--- src/rtl/control_unit.sv ---
// rtl/control_unit.sv - multi-cycle instruction sequencer for the 32-bit core
module control_unit #(
    parameter int CNT_W = 32
) (
    input  logic             clk,
    input  logic             rst_n,
    input  logic [4:0]       opcode,
    input  logic             I,
    input  logic             flag_e,
    input  logic             flag_gt,
    output logic             instr_req,
    input  logic             instr_valid,
    output logic             ir_we,
    output logic             imm_sel,
    output logic             alu_start,
    input  logic             alu_done,
    output logic             flags_we,
    output logic             dmem_req,
    output logic             dmem_we,
    input  logic             dmem_ready,
    output logic             rf_we,
    output logic [1:0]       wb_sel,
    output logic             pc_we,
    output logic [1:0]       pc_sel,
    output logic             halted,
    output logic             illegal,
    output logic [CNT_W-1:0] retired
);

    localparam logic [4:0] OP_MUL  = 5'b00010;
    localparam logic [4:0] OP_MOD  = 5'b00100;
    localparam logic [4:0] OP_CMP  = 5'b00101;
    localparam logic [4:0] OP_NOP  = 5'b01101;
    localparam logic [4:0] OP_LD   = 5'b01110;
    localparam logic [4:0] OP_ST   = 5'b01111;
    localparam logic [4:0] OP_BEQ  = 5'b10000;
    localparam logic [4:0] OP_BGT  = 5'b10001;
    localparam logic [4:0] OP_B    = 5'b10010;
    localparam logic [4:0] OP_CALL = 5'b10011;
    localparam logic [4:0] OP_RET  = 5'b10100;
    localparam logic [4:0] OP_HLT  = 5'b11111;

    typedef enum logic [3:0] {
        S_RESET,
        S_FETCH,
        S_DECODE,
        S_EXEC,
        S_MULW,
        S_MEM,
        S_WB,
        S_BRANCH,
        S_HALT
    } state_t;

    state_t           state_q, state_d;
    logic [4:0]       op_q, op_d;
    logic             illegal_q, illegal_d;
    logic [CNT_W-1:0] retired_q, retired_d;
    logic             retire;

    // State register, latched opcode, sticky illegal flag and retire counter
    always_ff @(posedge clk or negedge rst_n) begin
        if (!rst_n) begin
            state_q   <= S_RESET;
            op_q      <= 5'd0;
            illegal_q <= 1'b0;
            retired_q <= '0;
        end else begin
            state_q   <= state_d;
            op_q      <= op_d;
            illegal_q <= illegal_d;
            retired_q <= retired_d;
        end
    end

    // Next-state and strobe decode; strobes depend on state and the latched opcode
    always_comb begin
        state_d   = state_q;
        op_d      = op_q;
        illegal_d = illegal_q;
        retire    = 1'b0;
        instr_req = 1'b0;
        ir_we     = 1'b0;
        imm_sel   = 1'b0;
        alu_start = 1'b0;
        flags_we  = 1'b0;
        dmem_req  = 1'b0;
        dmem_we   = 1'b0;
        rf_we     = 1'b0;
        wb_sel    = 2'd0;
        pc_we     = 1'b0;
        pc_sel    = 2'd0;
        unique case (state_q)
            S_RESET: state_d = S_FETCH;
            S_FETCH: begin
                instr_req = 1'b1;
                if (instr_valid) begin
                    ir_we   = 1'b1;
                    state_d = S_DECODE;
                end
            end
            S_DECODE: begin
                // The only place the live opcode is looked at
                op_d = opcode;
                if (opcode <= OP_ST) begin
                    state_d = S_EXEC;
                end else if (opcode <= OP_RET) begin
                    state_d = S_BRANCH;
                end else begin
                    state_d   = S_HALT;
                    illegal_d = (opcode != OP_HLT);
                end
            end
            S_EXEC: begin
                imm_sel = I;
                if (op_q >= OP_MUL && op_q <= OP_MOD) begin
                    alu_start = 1'b1;
                    state_d   = S_MULW;
                end else if (op_q == OP_CMP) begin
                    flags_we = 1'b1;
                    state_d  = S_WB;
                end else if (op_q == OP_LD || op_q == OP_ST) begin
                    state_d = S_MEM;
                end else begin
                    state_d = S_WB;
                end
            end
            S_MULW: begin
                if (alu_done) begin
                    state_d = S_WB;
                end
            end
            S_MEM: begin
                dmem_req = 1'b1;
                dmem_we  = (op_q == OP_ST);
                if (dmem_ready) begin
                    if (op_q == OP_ST) begin
                        // Stores have no write-back, so they finish here
                        pc_we   = 1'b1;
                        retire  = 1'b1;
                        state_d = S_FETCH;
                    end else begin
                        state_d = S_WB;
                    end
                end
            end
            S_WB: begin
                rf_we   = (op_q != OP_CMP) && (op_q != OP_NOP);
                wb_sel  = (op_q == OP_LD) ? 2'd1 : 2'd0;
                pc_we   = 1'b1;
                retire  = 1'b1;
                state_d = S_FETCH;
            end
            S_BRANCH: begin
                pc_we = 1'b1;
                case (op_q)
                    OP_B:    pc_sel = 2'd1;
                    OP_CALL: begin
                        pc_sel = 2'd1;
                        rf_we  = 1'b1;
                        wb_sel = 2'd2;
                    end
                    OP_BEQ:  pc_sel = flag_e  ? 2'd1 : 2'd0;
                    OP_BGT:  pc_sel = flag_gt ? 2'd1 : 2'd0;
                    OP_RET:  pc_sel = 2'd2;
                    default: pc_sel = 2'd0;
                endcase
                retire  = 1'b1;
                state_d = S_FETCH;
            end
            S_HALT: state_d = S_HALT;
            default: state_d = S_RESET;
        endcase
        retired_d = retire ? retired_q + CNT_W'(1) : retired_q;
    end

    assign halted  = (state_q == S_HALT);
    assign illegal = illegal_q;
    assign retired = retired_q;

endmodule

--- config.mk ---
export PLATFORM = asap7
export DESIGN_NAME = control_unit
export DESIGN_NICKNAME = d
export VERILOG_FILES = /design/src/rtl/control_unit.sv
export SDC_FILE = /design/constraint.sdc
export NUM_CORES = 1
export LEC_CHECK = 0
export BUFFER_PORTS_ARGS = -buffer_cell BUFx4_ASAP7_75t_R
export CAP_MARGIN = 30
export CORE_MARGIN = 2
export CORE_UTILIZATION = 40
export CORNER = WC
export CTS_CLUSTER_SIZE = 20
export DETAILED_ROUTE_END_ITERATION = 6
export MAX_ROUTING_LAYER = M5
export PLACE_DENSITY = 0.65
export SYNTH_ARGS = -nofsm -noshare
export SYNTH_HDL_FRONTEND = slang
export SYNTH_SLANG_ARGS = --single-unit
export TNS_END_PERCENT = 30
--- constraint.sdc ---
# times in ps, capacitances in fF
create_clock -name clk -period 430 [get_ports clk]
set_input_delay 21.5 -clock clk [delete_from_list [all_inputs] [get_ports clk]]
set_output_delay 21.5 -clock clk [all_outputs]
set_load 2 [all_outputs]
---- After elaboration in Yosys (flattened, before gate mapping) ----
Index checks and enable logic that the tools add are counted.
operators by class
  add/sub/neg operators ................... 1
  magnitude comparators ................... 4
  eq/ne operators ......................... 22
  muxes and demuxes ....................... 33
  bitwise gates (word level) .............. 2
  reduce and logical (&&, ||, !) cells .... 9
operator list
  cell                                                             count
  adder 32 x 1 -> 32 bit (second input constant)                   1
  one-hot mux 4 bit (7 select lines)                               1
  == test 5 bit (second input constant)                            5
  2-to-1 mux 4 bit                                                 5
  2-to-1 mux 1 bit                                                 17
  == test 4 x 3 -> 1 bit (second input constant)                   4
  == test 5 x 4 -> 1 bit (second input constant)                   2
  2-to-1 mux 2 bit                                                 5
  == test 4 x 2 -> 1 bit (second input constant)                   2
  one-hot mux 2 bit (4 select lines)                               1
  != test 2 bit (second input constant)                            3
  AND reduction 3 bit                                              2
  == test 5 x 3 -> 1 bit (second input constant)                   1
  >= comparator 5 x 2 -> 1 bit (second input constant)             1
  less-or-equal comparator 5 x 3 -> 1 bit (second input constant)  1
  less-or-equal comparator 5 x 4 -> 1 bit (second input constant)  1
  less-or-equal comparator 5 bit (second input constant)           1
  != test 5 x 3 -> 1 bit (second input constant)                   1
  != test 5 x 4 -> 1 bit (second input constant)                   1
  != test 5 bit (second input constant)                            1
  == test 4 x 1 -> 1 bit (second input constant)                   1
  == test 4 bit (second input constant)                            1
  zero test 4 bit                                                  1
  one-hot mux 1 bit (2 select lines)                               2
  other kinds (7)                                                  10
word-level totals
  bits in registers ....................... 42

---- Logic depth before layout (Yosys ltp) ----
Gate-level depths: netlist of the first run.
  depth after elaboration ................. 6
  mapped depth ............................ 7

---- Worst setup path before layout of the first run ----
OpenSTA, ideal clock, no wires.
  kind .................................... register to register
  start ................................... reg retired_q[0], in the netlist retired[0]
  end ..................................... reg retired_q[23], in the netlist retired[23]
  setup time .............................. 34.4 ps
  arrival time ............................ 459.2 ps
  setup slack ............................. -63.6 ps
  cell stages (with the launch flop) ...... 7
  buffers on the path ..................... 1
  path through ............................ DFFASRHQNx1 -> OR4x1 -> OR5x1 -> BUFx3 -> OR4x1 -> OR4x1 -> XNOR2x2
on the way
  word-level cells in the longest chain between the ends .. 1
RTL lines
  item                    line  source
  start, declared         58    logic [CNT_W-1:0] retired_q, retired_d;
  start signal, assigned  72    retired_q <= retired_d;
  adder 32 x 1 -> 32 bit  174   retired_d = retire ? retired_q + CNT_W'(1) : retired_q;
Every way passes these cells.
A chain may end at the register's enable or synchronous reset.

---- Worst setup path after layout of the first run ----
  start ................................... reg retired_q[1], in the netlist retired[1]
  end ..................................... reg retired_q[31], in the netlist retired[31]
The elaborated chain is that of the path after synthesis.

==> run summary, run 1 <==
1st-pass router iterations: 3
register bit count reported by yosys: 42
Worst Path Max Fanout: 6
reg2reg start: retired[1]
Detail Route Antenna Nets: 0
Worst VDD drop: 0.002329 V
global placement routability congestion: 0.6070
FF+latch area: 15.92 µm²
crit end category: flip-flop
Comb pwr share: 0.585
Remaining DRCs: 0
Critical Path AT: 529 ps
synth warn: 1
die area: 183.1 µm²
dpl cells: 468
Buf+Inv Stages, Crit Path: 0
wire length on M2: 328 µm
Initial Utilization: 0.4188
CP top delay family: simple AND/OR/NAND/NOR gates
clk slew on worst S/H paths: 62 ps
failing checks: setup timing
Crit. Startpoint: retired[1]
setup ws final: -36.60 ps
Clk pwr share: 0.124
share of post-route cells with drive strength above 1: 0.4585
synth unique cells: 26
max-cap viol count: 0
Slowest cell on crit path: DFFASRHQNx1
Worst path max stage delay: 104 ps
commonest cells after routing, fill and taps aside: 60 x BUFx2, 54 x BUFx4, 46 x INVx1, 42 x DFFASRHQNx1, 42 x TIEHIx1
Max Freq: 2.143 GHz
clk buf depth: 2
critical path cell sequence: OR4x1 -> OR5x1 -> OR4x1 -> OR4x1 -> XNOR2x2
Final nets: 446
area growth from synthesis to layout: 44.91%
TritonCTS Buffers: 5
vias post-DR: 3015
P per Cell Area: 7816 mW/mm²
Slew Limit Fails: 0
Non-Filler Instances: 502
final-report hold violation count: 0
cell repeated most along the worst path: OR4x1
status: finished, violations left
leakage power total: 0.6763 µW
hold slack: 7.645 ps
H-tree Lvls: 2
Detailed Place HPWL: 678.4 µm
worst skew pair latency: 87 ps
Worst-Margin Slew: 116.7 ps
period utilisation layout: 1.085
CP Launch Type: flip-flop
clk sink count: 42
largest net degree at the start of global routing: 43
Cell Area, Synth: 36.33 µm²
Req. time, crit path: 493 ps
Net Sw Frac: 0.3842
Final setup viols: 34
first-pass GRT wire length: 1362 µm
part of the Yosys area used for sequential elements: 0.4382
total grt overflow: 0
CP Class: flip-flop to flip-flop
Max Used Layer: M5
area of the multi-input gates: 18.04 µm²
Die X: 13.53 µm
Seq pwr share: 0.291
clk_skew: 11.97 ps
commonest non-fill, non-tap cell in the layout: BUFx2
dpl ws: -32.33 ps
Routed WL per cell: 1.709 µm
GRT Total Usage: 0.07477
Synth Area per Inst: 0.1387 µm²
post-layout util: 0.6069
boundary pin count: 60
Int Pwr: 252.7 µW
CTS tree: built
min-delay src: alu_done
Fill cells: 497
Post-Syn Instances: 262
Core Rows: 34
vias per cell: 6.006
DR WL M4: 75 µm
Detailed Route Iter0 Violations: 48
unrepaired setup endpoints after global routing: yes
Core Area: 86.75 µm²
Tmin final: 466.6 ps
final WL: 858 µm
total power: 411.5 µW
diodes inserted: 0
vias in the first global route: 2827
Hold Path Class: input pin to flip-flop
die height: 13.53 µm
root buffer selected by CTS: BUFx2
Switch Pwr: 158.1 µW
total length of routed M3 wires: 410 µm
slew margin rel.: 0.6353
IO Port Bufs: 59
==> path summary, 6_finish.rpt <==
kind	end	slack (ps)	depth (start not counted)
max in group asynchronous	retired[29]	349	5
hold reg to reg	illegal	97	3
setup reg to reg	retired[31]	-37	5
setup / recovery	retired[31]	-37	5
min in group asynchronous	retired[14]	21	5
hold / removal	state_q[2]	8	4
==> per-stage QoR <==
| stage | setup TNS [ps] | cell area (µm²) |
|---|---|---|
| 2_1_floorplan | -630.4 | 38.20 |
| 3_3_place_gp | -207.2 | 49.06 |
| 3_5_place_dp | -291.1 | 49.06 |
| 4_1_cts | -550.9 | 51.92 |
| 5_1_grt | -961.9 | 52.65 |
| 6_report | -582.2 | 52.65 |
==> kinds of logic after synthesis <==
group,Yosys count,synth area share
other cells,1,0.001204
compound gates,30,0.08748
simple gates,104,0.2721
flops,42,0.4382
buf+inv,56,0.07183
xor+xnor,29,0.1292
==> layer usage <==
metal | track usage | vias up
M7 | - | -
M6 | - | 0
M5 | 0.02214 | 0
M4 | 0.01879 | 46
M1 | - | 1174
M2 | 0.1244 | 1629
M3 | 0.1145 | 166
==> cell usage after synthesis <==
library cell / count / share of area
OA211x2: 1 / 0.0032
BUFx2: 4 / 0.0080
TIEHIx1: 1 / 0.0012
AOI22x1: 1 / 0.0040
AND5x1: 3 / 0.0096
AND3x1: 8 / 0.019
OAI21x1: 2 / 0.0064
XNOR2x2: 26 / 0.11
OR4x1: 21 / 0.059
AOI21x1: 4 / 0.013
XNOR2x1: 3 / 0.014
AND4x1: 6 / 0.017
AND2x2: 14 / 0.034
NOR3x1: 1 / 0.0044
OR3x1: 22 / 0.053
INVx1: 51 / 0.061
NOR2x1: 10 / 0.024
DFFASRHQNx1: 42 / 0.44
AO22x1: 1 / 0.0036
OR2x2: 8 / 0.019
AOI211x1: 2 / 0.0096
NAND2x1: 3 / 0.0072
AO21x1: 14 / 0.034
OR5x1: 8 / 0.026
OA21x2: 5 / 0.014
BUFx3: 1 / 0.0024
==> layout make-up <==
| type | instances | share of cell area |
|---|---|---|
| inverters | 51 | 0.04459 |
| clock buffers | 6 | 0.01080 |
| clock inverters | 2 | 0.003600 |
| well taps | 68 | 0.03766 |
| multi-input cells | 163 | 0.3426 |
| tie cells | 42 | 0.03489 |
| repair buffers | 128 | 0.2235 |
| flip-flops and latches | 42 | 0.3024 |
==> sequential cells by signal, summed over array words and instances, names as in the netlist <==
signal and cells:
illegal 1, op_q 5, retired 32, state_q 4
==> what timing repair did <==
action,CTS,global route
setup endpoints to repair,29,40
setup buffers,10,5
endpoints found under the hold margin,48,6
pin swaps,18,12
hold buffers,10,1
==> worst reg2reg max path, delay by kind of cell, from the launching register on <==
| kind | cells | stage delay (ps) |
|---|---|---|
| and+or+nand+nor | 4 | 296 |
| xor gates and xnor gates | 1 | 46 |
| DFF | 1 | 104 |
==> power groups by stage <==
stage | Clock [µW] | Combinational, µW | Sequential (µW)
3_5_place_dp | 0 | 213 | 123
6_report | 50.9 | 241 | 120
5_1_grt | 54.3 | 253 | 121
2_1_floorplan | 0 | 130 | 133
4_1_cts | 51.8 | 233 | 120
3_3_place_gp | 0 | 212 | 123
Power figures use the tool's default switching activity.
==> run 2: changes to the inputs <==
CORE_UTILIZATION = 45   (was 40)
PLACE_DENSITY = 0.71   (was 0.65)
==> run 2 against run 1 <==
Compared with the run above:
- the run still ends with setup timing unresolved
- setup slack improved by 0.46 ps
- largest cell class unchanged
- clock skew decreased by 2.4 ps
- hold slack improved by 4.9 ps
- final cell count decreased by 1.8%
- die area decreased by 7.9%
- design area decreased by 0.50%
- largest power group unchanged
==> run summary, run 2 (same netlist as run 1, synthesis figures left out) <==
unrepaired setup endpoints after global routing: yes
TritonCTS Buffers: 5
Detailed Route Iter0 Violations: 59
die height: 12.99 µm
Worst path max stage delay: 104 ps
P per Cell Area: 7865 mW/mm²
clk buf depth: 2
largest net degree at the start of global routing: 43
Remaining DRCs: 0
Hold Path Class: input pin to flip-flop
period utilisation layout: 1.084
crit end category: flip-flop
Initial Utilization: 0.4720
H-tree Lvls: 2
max reg flops: 32
Fill cells: 439
global placement routability congestion: 0.6217
Non-Filler Cell Area, Final: 52.39 µm²
Detail Route Antenna Nets: 0
CTS tree: built
Final setup viols: 28
Post-DP Area: 48.76 µm²
IO Port Bufs: 59
slew margin rel.: 0.6721
clk_skew: 9.546 ps
Req. time, crit path: 486 ps
Max Freq: 2.145 GHz
critical path cell sequence: OR4x1 -> OR5x1 -> OR4x1 -> OR4x1 -> XNOR2x2
boundary pin count: 60
Core Area: 76.98 µm²
CP Launch Type: flip-flop
total grt overflow: 0
Die X: 12.99 µm
Crit. Startpoint: retired[2]
Worst Path Max Fanout: 6
Slowest cell on crit path: DFFASRHQNx1
first-pass GRT wire length: 1356 µm
failing checks: setup timing
1st-pass router iterations: 4
final WL: 850 µm
die area: 168.6 µm²
share of post-route cells with drive strength above 1: 0.4639
Critical Path AT: 522 ps
Tmin final: 466.1 ps
CP Class: flip-flop to flip-flop
max-cap viol count: 0
root buffer selected by CTS: BUFx2
cell repeated most along the worst path: OR4x1
Detailed Place HPWL: 665.3 µm
dpl ws: -32.89 ps
area growth from synthesis to layout: 44.18%
diodes inserted: 0
setup ws final: -36.14 ps
worst skew pair latency: 82 ps
vias post-DR: 3015
Worst-Margin Slew: 104.9 ps
Routed WL per cell: 1.724 µm
clk slew on worst S/H paths: 62 ps
Core Rows: 32
commonest non-fill, non-tap cell in the layout: BUFx4
GRT Total Usage: 0.08080
min-delay src: dmem_ready
vias per cell: 6.116
Worst VDD drop: 0.002401 V
Slew Limit Fails: 0
vias in the first global route: 2910
clk sink count: 42
leakage power total: 0.6672 µW
final-report hold violation count: 0
reg2reg start: retired[2]
post-layout util: 0.6805
status: finished, violations left
commonest cells after routing, fill and taps aside: 56 x BUFx4, 53 x BUFx2, 44 x INVx1, 42 x DFFASRHQNx1, 42 x TIEHIx1
Final nets: 441
[run 2: changes by cell type in the layout (fill, tap and decap cells not counted), moves of 2 or more]
| cell | before | now |
|---|---|---|
| INVx1 | 46 | 44 |
| BUFx4 | 54 | 56 |
| BUFx3 | 9 | 12 |
| BUFx6f | 10 | 6 |
| BUFx2 | 60 | 53 |
[run 2: critical path, delay by kind of cell (launching register included)]
| kind | cells | cell delay [ps] |
|---|---|---|
| simple gates | 4 | 289 |
| flops | 1 | 104 |
| xor+xnor | 1 | 45 |
[run 2: per-layer routing]
layer	global-route usage	wire (µm)	part of all wire
M7	-	0	0
M6	-	0	0
M5	0.02121	48	0.056
M4	0.02570	94	0.11
M3	0.1250	419	0.49
M2	0.1307	287	0.34
[run 2: path summary, 6_finish.rpt]
| path | to | slack [ps] | cells past startpoint |
|---|---|---|---|
| min in group asynchronous | retired[10] | 28 | 5 |
| setup / recovery | retired[23] | -36 | 5 |
| setup reg to reg | retired[23] | -36 | 5 |
| hold / removal | state_q[2] | 13 | 4 |
| hold reg to reg | illegal | 98 | 3 |
| max in group asynchronous | op_q[3] | 352 | 5 |
[run 2: final cells by class]
cell class	instances	area (µm²)	share of cell area
multi-input cells	163	18.28	0.3490
flip-flops and latches	42	15.92	0.3039
repair buffers	123	11.26	0.2149
inverters	51	2.391	0.04564
well taps	64	1.866	0.03562
tie cells	42	1.837	0.03507
clock buffers	7	0.7436	0.01419
clock inverters	1	0.08748	0.001670
[run 2: report_power, final]
part	leakage (µW)	switching, µW	internal, µW
clock	0.0137	29.1	24.1
combinational	0.540	118	122
sequential	0.113	9.55	109
total	0.667	156	255
[run 2: metrics by stage]
stage          total power [µW]  std cells  hold slack (ps)  setup TNS, ps
6_report                  412.0        493            12.55         -454.7
3_3_place_gp              333.4        462            61.26         -227.0
2_1_floorplan             262.7        303           -6.748         -630.4
3_5_place_dp              334.0        462            62.04         -298.0
4_1_cts                   405.0        487           0.6053         -453.8
5_1_grt                   430.3        493            6.929         -929.7
[run 2: timing repair]
action / 4_1_cts / 5_1_grt
hold buffers: 7 / 4
endpoints found under the setup margin: 28 / 33
pin swaps: 13 / 7
cloned: 0 / 0
endpoints found under the hold margin: 45 / 6
setup buffers: 10 / 2
==> run 3: changes to the inputs <==
--- a/config.mk
+++ b/config.mk
@@ -16,2 +16,3 @@
 export PLACE_DENSITY = 0.71
+export SETUP_SLACK_MARGIN = 2.0
 export SYNTH_ARGS = -nofsm -noshare
==> constraint.sdc (replaced) <==
# times in ps, capacitances in fF
create_clock -name clk -period 430 [get_ports clk]
set_input_delay 43 -clock clk [delete_from_list [all_inputs] [get_ports clk]]
set_output_delay 43 -clock clk [all_outputs]
set_load 2 [all_outputs]
==> run 3 against run 2 <==
Compared with the run above:
- the flow still finishes with violations (setup timing)
- first-iteration DRC count increased by 69%
- critical path type unchanged
- via count increased by 0.80%
- count of clock-buffer cells in the layout increased by 1
- total power increased by 4.6%
- fmax about the same
==> run summary, run 3 (same netlist as run 1, synthesis figures left out) <==
total length of routed M3 wires: 440 µm
global placement routability congestion: 0.6213
Post-DP Area: 48.81 µm²
Die X: 12.99 µm
clk sink count: 42
Req. time, crit path: 484 ps
commonest cells after routing, fill and taps aside: 50 x BUFx2, 48 x BUFx4, 43 x INVx1, 42 x DFFASRHQNx1, 42 x TIEHIx1
R2R setup slack: -36 ps
share of post-route cells with drive strength above 1: 0.4710
Slowest cell on crit path: DFFASRHQNx1
diodes inserted: 0
max reg flops: 32
status: finished, violations left
Hold Path Class: input pin to async pin
Worst Path Max Fanout: 6
Tmin final: 466.4 ps
leakage power total: 0.6994 µW
DR WL M4: 94 µm
critical path cell sequence: OR4x1 -> OR5x1 -> OR4x1 -> OR4x1 -> XNOR2x2
largest net degree at the start of global routing: 43
Core Rows: 32
P per Cell Area: 8114 mW/mm²
Detailed Route Iter0 Violations: 100
first-pass GRT wire length: 1392 µm
slew margin rel.: 0.5347
vias per cell: 6.139
CP Launch Type: flip-flop
Detailed Place HPWL: 665 µm
setup ws final: -36.42 ps
total grt overflow: 0
Worst-Margin Slew: 148.9 ps
Final setup viols: 30
unrepaired setup endpoints after global routing: yes
commonest non-fill, non-tap cell in the layout: BUFx2
CP Class: flip-flop to flip-flop
vias in the first global route: 2909
die area: 168.6 µm²
R2R depth: 5
worst skew pair latency: 80 ps
Max Freq: 2.144 GHz
TritonCTS Buffers: 5
Fill cells: 415
boundary pin count: 60
final WL: 863 µm
clk slew on worst S/H paths: 57 ps
Non-Filler Cell Area, Final: 53.13 µm²
area growth from synthesis to layout: 46.23%
wire length on M2: 295 µm
GRT Total Usage: 0.08233
Routed WL per cell: 1.743 µm
IO Port Bufs: 59
Worst VDD drop: 0.002779 V
final-report hold violation count: 0
Worst path max stage delay: 103 ps
failing checks: setup timing
Core Area: 76.98 µm²
1st-pass router iterations: 4
cell repeated most along the worst path: OR4x1
CTS tree: built
Remaining DRCs: 0
Critical Path AT: 521 ps
vias post-DR: 3039
Final nets: 443
reg2reg start: retired[0]
die height: 12.99 µm
H-tree Lvls: 2
Initial Utilization: 0.4720
crit end category: flip-flop
Slew Limit Fails: 0
root buffer selected by CTS: BUFx2
clk buf depth: 2
period utilisation layout: 1.085
clk_skew: 9.597 ps
max-cap viol count: 0
Setup TNS: -545.0 ps
worst r2r dst: retired[23]
Detail Route Antenna Nets: 0
[run 3: cell types whose count changed in the layout (fill, tap and decap cells not counted), moves of 2 or more]
cell	previous run	this run
BUFx4	56	48
BUFx6f	6	14
BUFx3	12	18
BUFx2	53	50
INVx3	2	5
BUFx8	1	3
INVx4	2	0
[run 3: layer usage]
metal / up-vias / share of wire / GRT usage
M7: - / 0 / -
M4: 49 / 0.11 / 0.02404
M5: 0 / 0.037 / 0.01731
M1: 1170 / - / -
M2: 1636 / 0.34 / 0.1356
M3: 184 / 0.51 / 0.1300
M6: 0 / 0 / -
[run 3: how the worst max path moves through the flow]
stage	startpoint	end	cells past startpoint
3_3_place_gp	retired[3]	retired[31]	5
6_report	retired[0]	retired[23]	5
5_1_grt	retired[1]	retired[31]	5
3_5_place_dp	retired[2]	retired[23]	5
2_1_floorplan	retired[0]	retired[23]	6
4_1_cts	retired[1]	retired[31]	5
[run 3: through the flow]
stage | worst slack (ps) | total power (µW) | hold WS [ps] | cells | utilization
3_5_place_dp | -33.34 | 335.2 | 83.37 | 463 | 0.6341
2_1_floorplan | -57.71 | 262.7 | 14.75 | 303 | -
6_report | -36.42 | 431.1 | 3.065 | 495 | 0.6902
3_3_place_gp | -28.27 | 334.1 | 83.10 | 463 | 0.6341
5_1_grt | -49.11 | 448.2 | 0.7575 | 495 | 0.6902
4_1_cts | -35.70 | 427.4 | 4.503 | 494 | 0.6862
[run 3: cell type report]
cell class                 count  area, µm²  area share
clock buffer                   8     0.8894     0.01674
inverter                      51      2.420     0.04555
multi-input combinational    163      18.40      0.3463
sequential                    42      15.92      0.2997
tap                           64      1.866     0.03513
tie                           42      1.837     0.03458
timing repair buffer         125      11.80      0.2220
[run 3: power breakdown]
group          switching (µW)  internal, µW
Sequential               10.2           109
Combinational             122           133
Clock                    27.5          27.6
[run 3: critical path: cells and delay by family (launching register included)]
| kind | cells | cell delay [ps] |
|---|---|---|
| xor+xnor | 1 | 45 |
| simple gates | 4 | 292 |
| flops | 1 | 103 |
[run 3: timing repair]
action / in CTS / in global routing
resized for setup: 53 / 10
endpoints found under the hold margin: 43 / 0
pin swaps: 30 / 14
endpoints found under the setup margin: 30 / 41
setup buffers: 21 / 1
hold buffers: 2 / 0
